`config.mk`:
```
export PLATFORM = asap7
export DESIGN_NAME = vga_mem_writer
export DESIGN_NICKNAME = d
export VERILOG_FILES = /design/src/rtl/vga_mem_writer.sv
export SDC_FILE = /design/constraint.sdc
export NUM_CORES = 1
export LEC_CHECK = 0
export BUFFER_PORTS_ARGS = -buffer_cell BUFx2_ASAP7_75t_R
export CAP_MARGIN = 20
export CORE_MARGIN = 2
export CORE_UTILIZATION = 59
export CORNER = TC
export DETAILED_ROUTE_END_ITERATION = 8
export GPL_ROUTABILITY_DRIVEN = 0
export PLACE_DENSITY_LB_ADDON = 0.08
export SYNTH_ARGS = -nofsm -noshare
export SYNTH_HDL_FRONTEND = slang
export SYNTH_SLANG_ARGS = --single-unit
export TNS_END_PERCENT = 10
```
`constraint.sdc`:
```
# times in ps, capacitances in fF
create_clock -name clock -period 360 [get_ports clock]
set_input_delay 18 -clock clock [delete_from_list [all_inputs] [get_ports clock]]
set_output_delay 18 -clock clock [all_outputs]
set_load 0.5 [all_outputs]
```
`src/rtl/vga_mem_writer.sv`:
```
// vga_mem_writer
// Write-side port controller for the shared 1024x16 VGA glyph/score memory.
// Processor writes arrive through a valid/ready handshake and are queued in a
// small FIFO. Block-fill commands clear or paint an address range. The memory
// write port is driven one word per cycle.
//
// Optional feature macro: BLANK_ONLY_WRITE_EN
//   defined   -> writes are issued only while bright==0 (blanking interval)
//   undefined -> writes are issued every cycle and bright is ignored
//
// Ports:
//   clock, reset            rising-edge clock, synchronous active-high reset
//   req_valid/req_ready     write request handshake (req_addr, req_data)
//   fill_start              one-cycle fill strobe (fill_base, fill_count, fill_data)
//   fill_busy, fill_done    fill in progress / one-cycle completion pulse
//   bright                  active-display flag from the timing generator
//   MemEnA, MemWEnA,
//   MemAddrA, MemDataA      memory write port (all zero when no write issues)
//   fifo_level              current request FIFO occupancy
module vga_mem_writer #(
    parameter int FIFO_DEPTH = 4,
    parameter int ADDR_W     = 10,
    parameter int DATA_W     = 16
) (
    input  logic                          clock,
    input  logic                          reset,
    input  logic                          req_valid,
    output logic                          req_ready,
    input  logic [ADDR_W-1:0]             req_addr,
    input  logic [DATA_W-1:0]             req_data,
    input  logic                          fill_start,
    input  logic [ADDR_W-1:0]             fill_base,
    input  logic [ADDR_W:0]               fill_count,
    input  logic [DATA_W-1:0]             fill_data,
    output logic                          fill_busy,
    output logic                          fill_done,
    input  logic                          bright,
    output logic                          MemEnA,
    output logic                          MemWEnA,
    output logic [ADDR_W-1:0]             MemAddrA,
    output logic [DATA_W-1:0]             MemDataA,
    output logic [$clog2(FIFO_DEPTH):0]   fifo_level
);

    localparam int PTR_W = $clog2(FIFO_DEPTH);
    localparam int LVL_W = PTR_W + 1;

    typedef enum logic [1:0] {
        IDLE  = 2'd0,
        DRAIN = 2'd1,
        FILL  = 2'd2
    } state_t;

    state_t              r_state;
    state_t              w_state_next;

    // Request FIFO storage: small enough to live in registers, read
    // combinationally so a request can reach the memory the cycle after it
    // is accepted.
    logic [ADDR_W-1:0]   r_fifo_addr [FIFO_DEPTH];
    logic [DATA_W-1:0]   r_fifo_data [FIFO_DEPTH];
    logic [PTR_W-1:0]    r_wr_ptr;
    logic [PTR_W-1:0]    r_rd_ptr;
    logic [LVL_W-1:0]    r_level;
    logic [LVL_W-1:0]    w_level_next;

    // Fill descriptor
    logic                r_fill_busy;
    logic                r_fill_pending;
    logic                r_fill_done;
    logic [ADDR_W-1:0]   r_fill_addr;
    logic [ADDR_W:0]     r_fill_remaining;
    logic [DATA_W-1:0]   r_fill_data;

    logic                w_write_ok;
    logic                w_fifo_empty;
    logic                w_ready;
    logic                w_push;
    logic                w_pop;
    logic                w_fill_wr;
    logic                w_fill_last;
    logic                w_fill_accept;
    logic                w_enter_fill;

`ifdef BLANK_ONLY_WRITE_EN
    // Writes only during blanking so a glyph never tears mid-frame.
    assign w_write_ok = !bright;
`else
    logic w_unused_bright;
    assign w_unused_bright = bright;
    assign w_write_ok      = 1'b1;
`endif

    assign w_fifo_empty  = (r_level == '0);
    assign w_ready       = !reset && (r_level < LVL_W'(FIFO_DEPTH)) && !r_fill_busy;
    assign w_push        = req_valid && w_ready;
    // Queued requests drain in IDLE as well as DRAIN so a request reaches
    // the memory port the cycle after acceptance.
    assign w_pop         = !reset && (r_state != FILL) && !w_fifo_empty && w_write_ok;
    assign w_fill_wr     = !reset && (r_state == FILL) && w_write_ok;
    assign w_fill_last   = w_fill_wr && (r_fill_remaining == (ADDR_W+1)'(1));
    assign w_fill_accept = !reset && fill_start && !r_fill_busy;
    assign w_enter_fill  = (r_state != FILL) && (w_state_next == FILL);

    always_comb begin
        w_state_next = r_state;
        case (r_state)
            IDLE: begin
                if (r_fill_pending && w_fifo_empty) begin
                    w_state_next = FILL;
                end else if (!w_fifo_empty) begin
                    w_state_next = DRAIN;
                end
            end
            DRAIN: begin
                if (w_fifo_empty) begin
                    w_state_next = r_fill_pending ? FILL : IDLE;
                end
            end
            FILL: begin
                if (w_fill_last) begin
                    w_state_next = IDLE;
                end
            end
            default: w_state_next = IDLE;
        endcase
    end

    always_comb begin
        w_level_next = r_level;
        if (w_push && !w_pop) begin
            w_level_next = r_level + LVL_W'(1);
        end else if (!w_push && w_pop) begin
            w_level_next = r_level - LVL_W'(1);
        end
    end

    always_ff @(posedge clock) begin
        if (w_push) begin
            r_fifo_addr[r_wr_ptr] <= req_addr;
            r_fifo_data[r_wr_ptr] <= req_data;
        end
    end

    always_ff @(posedge clock) begin
        if (reset) begin
            r_state          <= IDLE;
            r_wr_ptr         <= '0;
            r_rd_ptr         <= '0;
            r_level          <= '0;
            r_fill_busy      <= 1'b0;
            r_fill_pending   <= 1'b0;
            r_fill_done      <= 1'b0;
            r_fill_addr      <= '0;
            r_fill_remaining <= '0;
            r_fill_data      <= '0;
        end else begin
            r_state     <= w_state_next;
            r_level     <= w_level_next;
            r_fill_done <= 1'b0;
            if (w_push) begin
                r_wr_ptr <= r_wr_ptr + PTR_W'(1);
            end
            if (w_pop) begin
                r_rd_ptr <= r_rd_ptr + PTR_W'(1);
            end
            if (w_fill_accept) begin
                if (fill_count == '0) begin
                    // Empty fill: nothing to write, complete immediately.
                    r_fill_done <= 1'b1;
                end else begin
                    r_fill_busy      <= 1'b1;
                    r_fill_pending   <= 1'b1;
                    r_fill_addr      <= fill_base;
                    r_fill_remaining <= fill_count;
                    r_fill_data      <= fill_data;
                end
            end
            if (w_enter_fill) begin
                r_fill_pending <= 1'b0;
            end
            if (w_fill_wr) begin
                // Address wraps naturally at 2^ADDR_W.
                r_fill_addr      <= r_fill_addr + ADDR_W'(1);
                r_fill_remaining <= r_fill_remaining - (ADDR_W+1)'(1);
                if (w_fill_last) begin
                    r_fill_busy <= 1'b0;
                    r_fill_done <= 1'b1;
                end
            end
        end
    end

    always_comb begin
        MemEnA   = w_pop || w_fill_wr;
        MemWEnA  = w_pop || w_fill_wr;
        MemAddrA = '0;
        MemDataA = '0;
        if (w_fill_wr) begin
            MemAddrA = r_fill_addr;
            MemDataA = r_fill_data;
        end else if (w_pop) begin
            MemAddrA = r_fifo_addr[r_rd_ptr];
            MemDataA = r_fifo_data[r_rd_ptr];
        end
    end

    // Status outputs read as zero for as long as reset is held.
    assign req_ready  = w_ready;
    assign fill_busy  = r_fill_busy && !reset;
    assign fill_done  = r_fill_done && !reset;
    assign fifo_level = reset ? '0 : r_level;

endmodule

```
# --- Yosys cells after proc, flatten, opt, wreduce, memory -nomap -nowiden ---
# Memory sizes are Yosys's and may differ from the RTL's. A register that Yosys moved wholly into a read port is not among the register bits.
# Cells that the tools add are included.
word_totals:
  regBits: 49
  ramBits: 104
  output_inout_bits: 34
  wordCells: 88
  memories: 2
mem_list:
  columns: ["memory", "depth", "width", "rd", "rd_clocked_by_memory_dff", "write_ports", "line_no", "source"]
  rows:
  - ["r_fifo_data", 4, 16, 1, 1, 1, "61", "logic [DATA_W-1:0] r_fifo_data [FIFO_DEPTH];"]
  - ["r_fifo_addr", 4, 10, 1, 1, 1, "60", "logic [ADDR_W-1:0] r_fifo_addr [FIFO_DEPTH];"]
classes:
  add_sub_neg: 6
  magnitude_cmp: 1
  n_eq_ne: 6
  n_mux: 33
  bitwise_logic: 1
  reduce_logical: 29
ops:
  columns: ["operator", "n"]
  rows:
  - ["$mux 10", 5]
  - ["$mux 11", 3]
  - ["$mux 16", 2]
  - ["$mux 2", 9]
  - ["$logic_and 1x1->1", 15]
  - ["$eq 11x1->1 const B", 1]
  - ["$logic_not 11->1", 1]
  - ["$sub 11x1->11 const B", 1]
  - ["$add 10x1->10 const B", 1]
  - ["$mux 1", 10]
  - ["$mux 3", 3]
  - ["$pmux 2 s3", 1]
  - ["$logic_not 1->1", 5]
  - ["$add 2x1->2 const B", 2]
  - ["$eq 2x2->1 const B", 2]
  - ["$ne 2x2->1 const B", 2]
  - ["$reduce_and 2->1", 2]
  - ["$reduce_bool 2->1", 2]
  - ["$add 3x1->3 const B", 1]
  - ["$logic_not 3->1", 1]
  - ["$lt 3x3->1 const B", 1]
  - ["$sub 3x1->3 const B", 1]
  - ["$eq 2x1->1 const B", 1]
  - ["$logic_not 2->1", 1]
  - ["3 further kinds", 3]

# --- Depth between registers and ports, before layout ---
# Gate-level depths: netlist of run 1.
logic_depth:
  word_depth: 8
  mapped_depth: 8
  depth_no_buf: 5

# --- Worst setup path after synthesis of run 1 ---
# No wires, ideal clock.
synth_path:
  path_kind: "reg-to-reg"
  start: "reg r_fill_addr[2]"
  end: "reg r_fill_addr[9]"
  setup_time_ps: 20.2
  t_arrival_ps: 260.6
  required_ps: 339.8
  slack_ps: 79.2
  path_stages_with_launch: 7
  path_cell_list: "DFFHQNx1 BUFx6f OR5x2 OR2x6 OR4x1 XOR2x2 OA211x2"
synth_between:
  elab_chain_cells: 2
synth_lines:
  columns: ["item", "line_no", "source"]
  rows:
  - ["from (decl)", "71", "logic [ADDR_W-1:0] r_fill_addr;"]
  - ["from (signal assigned)", "174", "r_fill_addr <= fill_base;"]
  - ["from (signal assigned)", "184", "r_fill_addr <= r_fill_addr + ADDR_W'(1);"]
  - ["$add 10x1->10", "184", null]
  - ["$mux 10", "182", "if (w_fill_wr) begin"]
# No other way between the ends.
# A chain may end at the register's enable or synchronous reset.

==> qor.txt, run 1 <==
Status: completed
Commonest cells after routing, fill and taps aside: 299 x BUFx2, 152 x DFFHQNx1, 138 x AO21x1, 117 x NOR2x1, 82 x INVx1
Register area: 45.2 µm²
I/O Buffers: 100
Filler cells: 890
H-tree depth: 4
Mapped Avg Cell Area: 0.128 µm²
Final Skew: 6.60 ps
RSZ-0062 raised after global routing: false
Path type of the worst setup path: flop to output port
Top_reg_cell synth: DFFHQNx1
Worst setup EP type: output port
Clock-pin slew on the worst setup and hold paths: 17 ps
Pin count of the biggest net entering global routing: 53
Core area: 179 µm²
Total Routing Usage GR: 0.0911
Die ar.: 311 µm²
Design area: 137 µm²
Post-DR vias/cell: 6.78
Synth Cell Area: 110 µm²
Synth Register Bits: 155
Leak: 0.119 µW
Multi-input gate area: 55.0 µm²
Iteration-0 DRC Markers: 253
Worst skew pair latency: 85 ps
Hold path start: fill_count[6]
Clock Path Buffers: 2
CP Max Fanout: 33
Nets@finish: 1203
TritonCTS buffer count: 17
Critical path required time: 342 ps
Grt ovf: 0
Rel. slew slack: 0.544
WL/cell: 1.87 µm
Syn Inst Count: 857
Pre-Repair DR Iteration Count: 3
Post-DP HPWL: 1520 µm
CTS tree: done
Final Cycle Share: 0.959
Synth Warn #: 1
Synth top area share: 0.413
Starting Density: 0.611
Endpoints failing setup: 0
Hold crit path type: input pin to flop
Final Hold Viols: 0
Power per Cell Area: 14600 nW/µm²
DR WL M4: 197 µm
Vias in the first global route: 7999
FP Rows: 49
Worst vdd ir: 0.00459 V
Synth cell types: 36
Root buffer cell: BUFx4
Chip width: 17.6 µm
Commonest non-fill, non-tap cell in the layout: BUFx2
Adder-cell share of the synthesized area: 0
DIE HEIGHT: 17.6 µm
Fmax: 2900 MHz
Total Power: 2010 µW
XOR/XNOR Fraction of Synth Area: 0.0146
Post-synthesis simple-gate area fraction: 0.208
Synth async-reset ratio: 0
Setup TNS: 0 ps
Max-Cap Viols: 0
DP Area: 117 µm²
Syn Nets: 925
First-pass GRT wire length: 3760 µm
Final Util: 0.766
Drt total wl: 2330 µm
Diodes inserted: 0
Synth top area cells: DFFHQNx1 41%, AO21x1 11%, NOR2x1 9.3%
Synthesis-to-layout area growth: 25.4%
DRC: 0
Vias: 8448
Pins over their slew limit: 0
Worst slew pin tran: 146 ps
Sequential fraction of the synthesis area: 0.413
Top sig layer: M5
I/O pins: 102
Worst R2R Start: r_fill_busy
Worst Setup Start Kind: flop
Compound-Gate Fraction of Synth Area: 0.278
Largest family of logic cells by synthesized area: compound AO/OA/AOI/OAI gates
CTS sink count: 155
Post-DRT Antenna Nets: 0
Layout cell share with drive strength beyond 1: 0.447
M3 routed WL: 1120 µm
Wl on M2: 934 µm
Tmin final: 345 ps
Crit path DAT: 327 ps
Leading area contributor after synthesis: DFFHQNx1
flip-flops by register name, summed over array words and instances (netlist names), named ones only:
signal	count
r_level	3
r_fill_remaining	11
r_fifo_addr	40
r_wr_ptr	2
r_fill_pending	1
r_rd_ptr	2
r_fill_done	1
r_state	2
r_fill_data	16
r_fill_busy	1
r_fill_addr	10
r_fifo_data	64
cell usage after synthesis (2+ instances only):
library cell and count:
AND2x2 39, AND3x1 15, AND4x1 6, AND5x1 2, AO21x1 139, AO222x2 4, AO32x1 9, AOI211x1 3
AOI21x1 6, AOI221x1 2, BUFx2 40, BUFx3 17, BUFx4f 11, DFFHQNx1 155, INVx1 82, NAND2x1 49
NOR2x1 117, NOR3x1 3, OA211x2 47, OA21x2 42, OAI21x1 5, OAI22x1 27, OR3x1 12, OR4x1 5
XNOR2x2 8, XOR2x2 2
what timing repair did:
action,CTS,global route
setup endpoints to repair,22,28
resized for setup,1,4
endpoints found under the hold margin,149,1
hold buffers,198,1
setup buffers,1,2
kinds of logic (layout without fill, tap and decap cells):
kind of cell,after synthesis,count (layout)
compound gates,288,288
flops,155,155
buf+inv,151,442
simple gates,253,253
xor+xnor,10,10
metal layers:
metal,vias to the layer above,track usage
M2,4492,0.210
M3,423,0.185
M4,78,0.0239
M1,3455,-
M6,0,0
M5,0,0.0225
M7,-,0
final timing paths:
kind                    endpoint  slack, ps  cells past startpoint
max                  MemAddrA[5]         15                      7
min          r_fill_remaining[6]          5                      5
max reg2reg    r_fifo_addr[1][6]         50                      6
min reg2reg       r_fill_pending         60                      1
per-stage QoR:
step	setup slack (ps)	cells	hold WS, ps
2_1_floorplan	79.2	857	25.4
3_3_place_gp	60.0	1012	43.0
3_5_place_dp	57.3	1012	44.7
4_1_cts	3.13	1243	0.426
5_1_grt	5.62	1246	0.235
6_report	14.6	1246	4.57
power by group:
group	internal, µW	switching [µW]	total, µW
logic	424	292	715
clock network	262	220	483
registers	716	95.8	812
final cells by class:
class	instances	share of cell area
inverter	82	0.0261
multi-input combinational	551	0.400
tap	98	0.0208
sequential	155	0.329
timing repair buffer	328	0.180
clock inverter	11	0.0129
clock buffer	21	0.0309
critical path, stage by stage, from the launching register on:
cell	delay, ps
DFFHQNx2	74
BUFx6f	41
NAND2x1	13
OA211x2	36
INVx1	9
OA21x2	24
OAI22x1	13
BUFx2	23
Power figures use the tool's default switching activity.
==> run 2: changes to the inputs <==
- CORE_UTILIZATION: 59 -> 55
==> run 2 against run 1 <==
  * Maximum frequency fell by 0.26%
  * Sequential power about the same
  * Sequential share of layout area fell by 0.25 points
  * Sequential cell count is the same
  * Non-clock buffer count fell by 1
  * Worst setup slack lost 0.90 ps
  * Critical path depth fell by 2
  * Routed wire length grew 1.8%
  * First-iteration DRC count shrank 40%
  * Cell count rose by 0.24%
  * Die area up 5.6%
  * Count of clock-buffer cells in the layout grew 1
  * Largest power group unchanged
==> qor.txt, run 2 (synthesized netlist as in run 1, its figures left out) <==
Status: completed
# Post-CTS Setup Buffers: 0
Drt total wl: 2370 µm
Grt ovf: 0
Pin count of the biggest net entering global routing: 64
Commonest non-fill, non-tap cell in the layout: BUFx2
Design area: 138 µm²
Total Power: 2050 µW
Leak: 0.120 µW
Max-Cap Viols: 0
Worst R2R Start: r_fill_busy
CP Max Fanout: 16
H-tree depth: 4
Clock Path Buffers: 2
Final Skew: 6.29 ps
I/O Buffers: 100
First-pass GRT wire length: 3750 µm
FP Rows: 51
Iteration-0 DRC Markers: 153
Worst Setup Start Kind: flop
CTS tree: done
Vias in the first global route: 7786
Post-DRT Antenna Nets: 0
Post-DP HPWL: 1510 µm
Post-route insts no fill: 1249
Worst vdd ir: 0.00505 V
Critical path required time: 342 ps
Largest reg by FF count: r_fifo_data
Crit path DAT: 328 ps
Final Hold Viols: 0
DR WL M4: 175 µm
Core area: 193 µm²
Cell total after placement: 1014
Power per Cell Area: 14800 nW/µm²
Endpoints failing setup: 0
DIE HEIGHT: 18.1 µm
Die ar.: 328 µm²
Diodes inserted: 0
Vias: 8346
Starting Density: 0.567
Path type of the worst setup path: flop to output port
Hold crit path type: input pin to flop
CTS sink count: 155
Nets@finish: 1202
Hold path start: fill_base[8]
Commonest cells after routing, fill and taps aside: 302 x BUFx2, 153 x DFFHQNx1, 138 x AO21x1, 117 x NOR2x1, 81 x INVx1
Chip width: 18.1 µm
Synthesis-to-layout area growth: 26.3%
Filler cells: 993
Post-DR vias/cell: 6.68
Pre-Repair DR Iteration Count: 4
DRC: 0
DP Area: 116 µm²
Worst slew pin tran: 141 ps
Fmax: 2890 MHz
I/O pins: 102
Total Routing Usage GR: 0.0865
Final Cycle Share: 0.962
Wl on M2: 1000 µm
Rel. slew slack: 0.561
Layout cell share with drive strength beyond 1: 0.446
Max reg flops: 64
Top Registers: r_fifo_data x64, r_fifo_addr x40, r_fill_data x16
Setup crit start: r_level[1]
Worst skew pair latency: 86 ps
RSZ-0062 raised after global routing: false
Root buffer cell: BUFx4
Setup TNS: 0 ps
WL/cell: 1.90 µm
Clock-pin slew on the worst setup and hold paths: 16 ps
Tmin final: 346 ps
TritonCTS buffer count: 17
M3 routed WL: 1110 µm
Worst setup EP type: output port
Pins over their slew limit: 0
## run 2: area by class of cell
| cell class | instances | area (µm²) | share of cell area |
|---|---|---|---|
| multi-input cells | 551 | 55.1 | 0.398 |
| flip-flops and latches | 155 | 45.2 | 0.327 |
| repair buffers | 327 | 24.8 | 0.179 |
| clock buffers | 22 | 4.77 | 0.0344 |
| inverters | 82 | 3.60 | 0.0260 |
| well taps | 102 | 2.97 | 0.0215 |
| clock inverters | 10 | 1.92 | 0.0139 |
## run 2: path summary, 6_finish.rpt
kind / slack [ps] / depth (start not counted) / to
worst max-delay path: 14 / 5 / MemDataA[7]
worst min-delay path: 4 / 5 / r_fill_addr[8]
worst max register to register: 51 / 6 / r_fifo_data[2][1]
worst min register to register: 59 / 1 / r_fill_pending
## run 2: where the power goes
part | switching [µW] | internal [µW]
Sequential | 96.1 | 716
Clock | 222 | 296
Combinational | 292 | 425
## run 2: routing by layer
layer	vias up	part of all wire	track usage
M7	-	0	0
M6	0	0	0
M5	0	0.035	0.0259
M4	70	0.074	0.0209
M3	391	0.47	0.171
M2	4432	0.42	0.203
M1	3453	-	-
## run 2: through the flow
stage / setup slack [ps] / utilization / hold slack (ps)
2_1_floorplan: 79.2 / - / 25.4
3_3_place_gp: 55.8 / 0.602 / 45.3
3_5_place_dp: 51.2 / 0.602 / 46.4
4_1_cts: 2.48 / 0.711 / 0.249
5_1_grt: 0.281 / 0.716 / 0.244
6_report: 13.7 / 0.716 / 4.30
## run 2: worst max-delay path, stage by stage (launching register included)
cell and delay (ps):
DFFHQNx2 75, AO31x2 33, AO21x2 39, BUFx3 45, OAI22x1 24, BUFx2 23
## run 2: timing repair
action,in CTS,in global routing
setup endpoints to repair,0,28
hold buffers,199,3
gates resized for setup,0,13
endpoints found under the hold margin,148,3
==> run 3: changes to the inputs <==
- CORE_MARGIN: 2 -> unset
- CTS_BUF_LIST: unset -> BUFx8_ASAP7_75t_R
- HOLD_SLACK_MARGIN: unset -> 6.0
==> run 3 against run 2 <==
  * First-iteration DRC count up 18%
  * Final area decreased by 5.7%
  * Worst hold slack better by 4.1 ps
  * Critical path depth unchanged
  * Sequential cell count stayed put
  * Non-clock buffer count shrank 94
  * Total power is 6.9% lower
  * Core utilization decreased by 4.0 points
  * Clock power shrank 17%
  * Clock skew down 1.1 ps
  * Count of clock-buffer cells in the layout fell by 4
  * Critical path type unchanged
  * Highest routed layer unchanged
==> qor.txt, run 3 (synthesized netlist as in run 1, its figures left out) <==
Status: completed
Crit path DAT: 330 ps
RSZ-0062 raised after global routing: false
Reg2reg end: r_fill_addr[9]
Worst reg2reg path depth: 5
Pre-Repair DR Iteration Count: 4
Die ar.: 260 µm²
Iteration-0 DRC Markers: 181
Hold path depth: 5
DP Area: 116 µm²
DIE HEIGHT: 16.1 µm
Rel. slew slack: 0.525
I/O pins: 102
Pins over their slew limit: 0
Fmax: 2880 MHz
Starting Density: 0.567
Critical path required time: 342 ps
Chip width: 16.1 µm
Root buffer cell: BUFx8
Worst reg2reg setup slack: 63 ps
H-tree depth: 4
Total Routing Usage GR: 0.101
DRC: 0
Diodes inserted: 0
Drt total wl: 2110 µm
Grt ovf: 0
Path type of the worst setup path: flop to output port
Max reg flops: 64
Hold path start: req_data[10]
Hold slack: 8.35 ps
Setup crit start: r_level[1]
DP Worst Slack: 49.6 ps
Hold EP: r_fifo_data[0][10]
WL/cell: 1.82 µm
Top Registers: r_fifo_data x64, r_fifo_addr x40, r_fill_data x16
Clock Path Buffers: 2
Worst skew pair latency: 64 ps
Worst slew pin tran: 152 ps
Worst R2R Start: r_fill_addr[1]
Post-DR vias/cell: 6.82
Power per Cell Area: 14600 nW/µm²
CTS tree: done
Setup TNS: 0 ps
Layout cell share with drive strength beyond 1: 0.394
Vias: 7877
CP Max Fanout: 18
Core area: 193 µm²
I/O Buffers: 100
Synthesis-to-layout area growth: 19.2%
FP Rows: 51
Clock-pin slew on the worst setup and hold paths: 19 ps
Vias in the first global route: 7428
Final Hold Viols: 0
Final Skew: 5.15 ps
First-pass GRT wire length: 3480 µm
Post-DRT Antenna Nets: 0
Leak: 0.109 µW
Endpoints failing setup: 0
Nets@finish: 1108
Final Util: 0.675
Design area: 131 µm²
Hold crit path type: input pin to flop
Post-DP HPWL: 1410 µm
Final setup margin: 12.5 ps
Worst vdd ir: 0.00438 V
Max-Cap Viols: 0
Tmin final: 348 ps
Commonest non-fill, non-tap cell in the layout: BUFx2
Commonest cells after routing, fill and taps aside: 211 x BUFx2, 154 x DFFHQNx1, 138 x AO21x1, 117 x NOR2x1, 82 x INVx1
Worst Setup Start Kind: flop
TritonCTS buffer count: 17
CTS sink count: 155
Worst setup EP type: output port
Final Cycle Share: 0.965
Largest reg by FF count: r_fifo_data
Pin count of the biggest net entering global routing: 54
Post-CTS resize count: 0
==> run 3: power by group <==
part           leakage (µW)  total, µW  switching (µW)  internal [µW]
Sequential           0.0349        807            93.6            713
Combinational        0.0677        668             279            389
Clock               0.00660        432             232            200
==> run 3: layout make-up <==
cell class	count	area (µm²)
Clock buffer	18	3.15
Clock inverter	14	3.16
Fill cell	1004	62.8
Inverter	82	3.59
Multi-Input combinational cell	551	55.0
Sequential cell	155	45.2
Tap cell	102	2.97
Timing Repair Buffer	233	17.5
==> run 3: what timing repair did <==
action / 4_1_cts / 5_1_grt
hold buffers: 109 / 2
endpoints found under the hold margin: 142 / 2
setup buffers: 0 / 0
==> run 3: per-stage QoR <==
step | total power, µW | cells
finish | 1910 | 1155
global route | 1970 | 1155
CTS | 1910 | 1153
detailed placement | 1470 | 1012
global placement | 1460 | 1012
floorplan | 1380 | 857
==> run 3: per-layer routing <==
| layer | routed length [µm] | GRT usage | vias up |
|---|---|---|---|
| M1 | - | - | 3265 |
| M3 | 966 | 0.188 | 391 |
| M4 | 167 | 0.0222 | 69 |
| M6 | 0 | 0 | 0 |
| M2 | 898 | 0.252 | 4152 |
| M5 | 74 | 0.0299 | 0 |
| M7 | 0 | 0 | - |
==> run 3: critical path, cell delays in order, from the launching register on <==
cell and delay (ps):
DFFHQNx1 74, AO31x2 35, AO21x2 59, BUFx6f 45, OAI22x1 22, BUFx2 24
==> run 3: worst max path at each step <==
stage | end | slack, ps | cells past startpoint
after global placement | r_fill_addr[3] | 51 | 6
after detailed placement | r_fill_addr[3] | 50 | 6
after global routing | MemDataA[12] | 0.9 | 5
after floorplan | r_fill_addr[9] | 79 | 6
after CTS | MemDataA[1] | 13 | 5
final | MemDataA[1] | 12 | 5
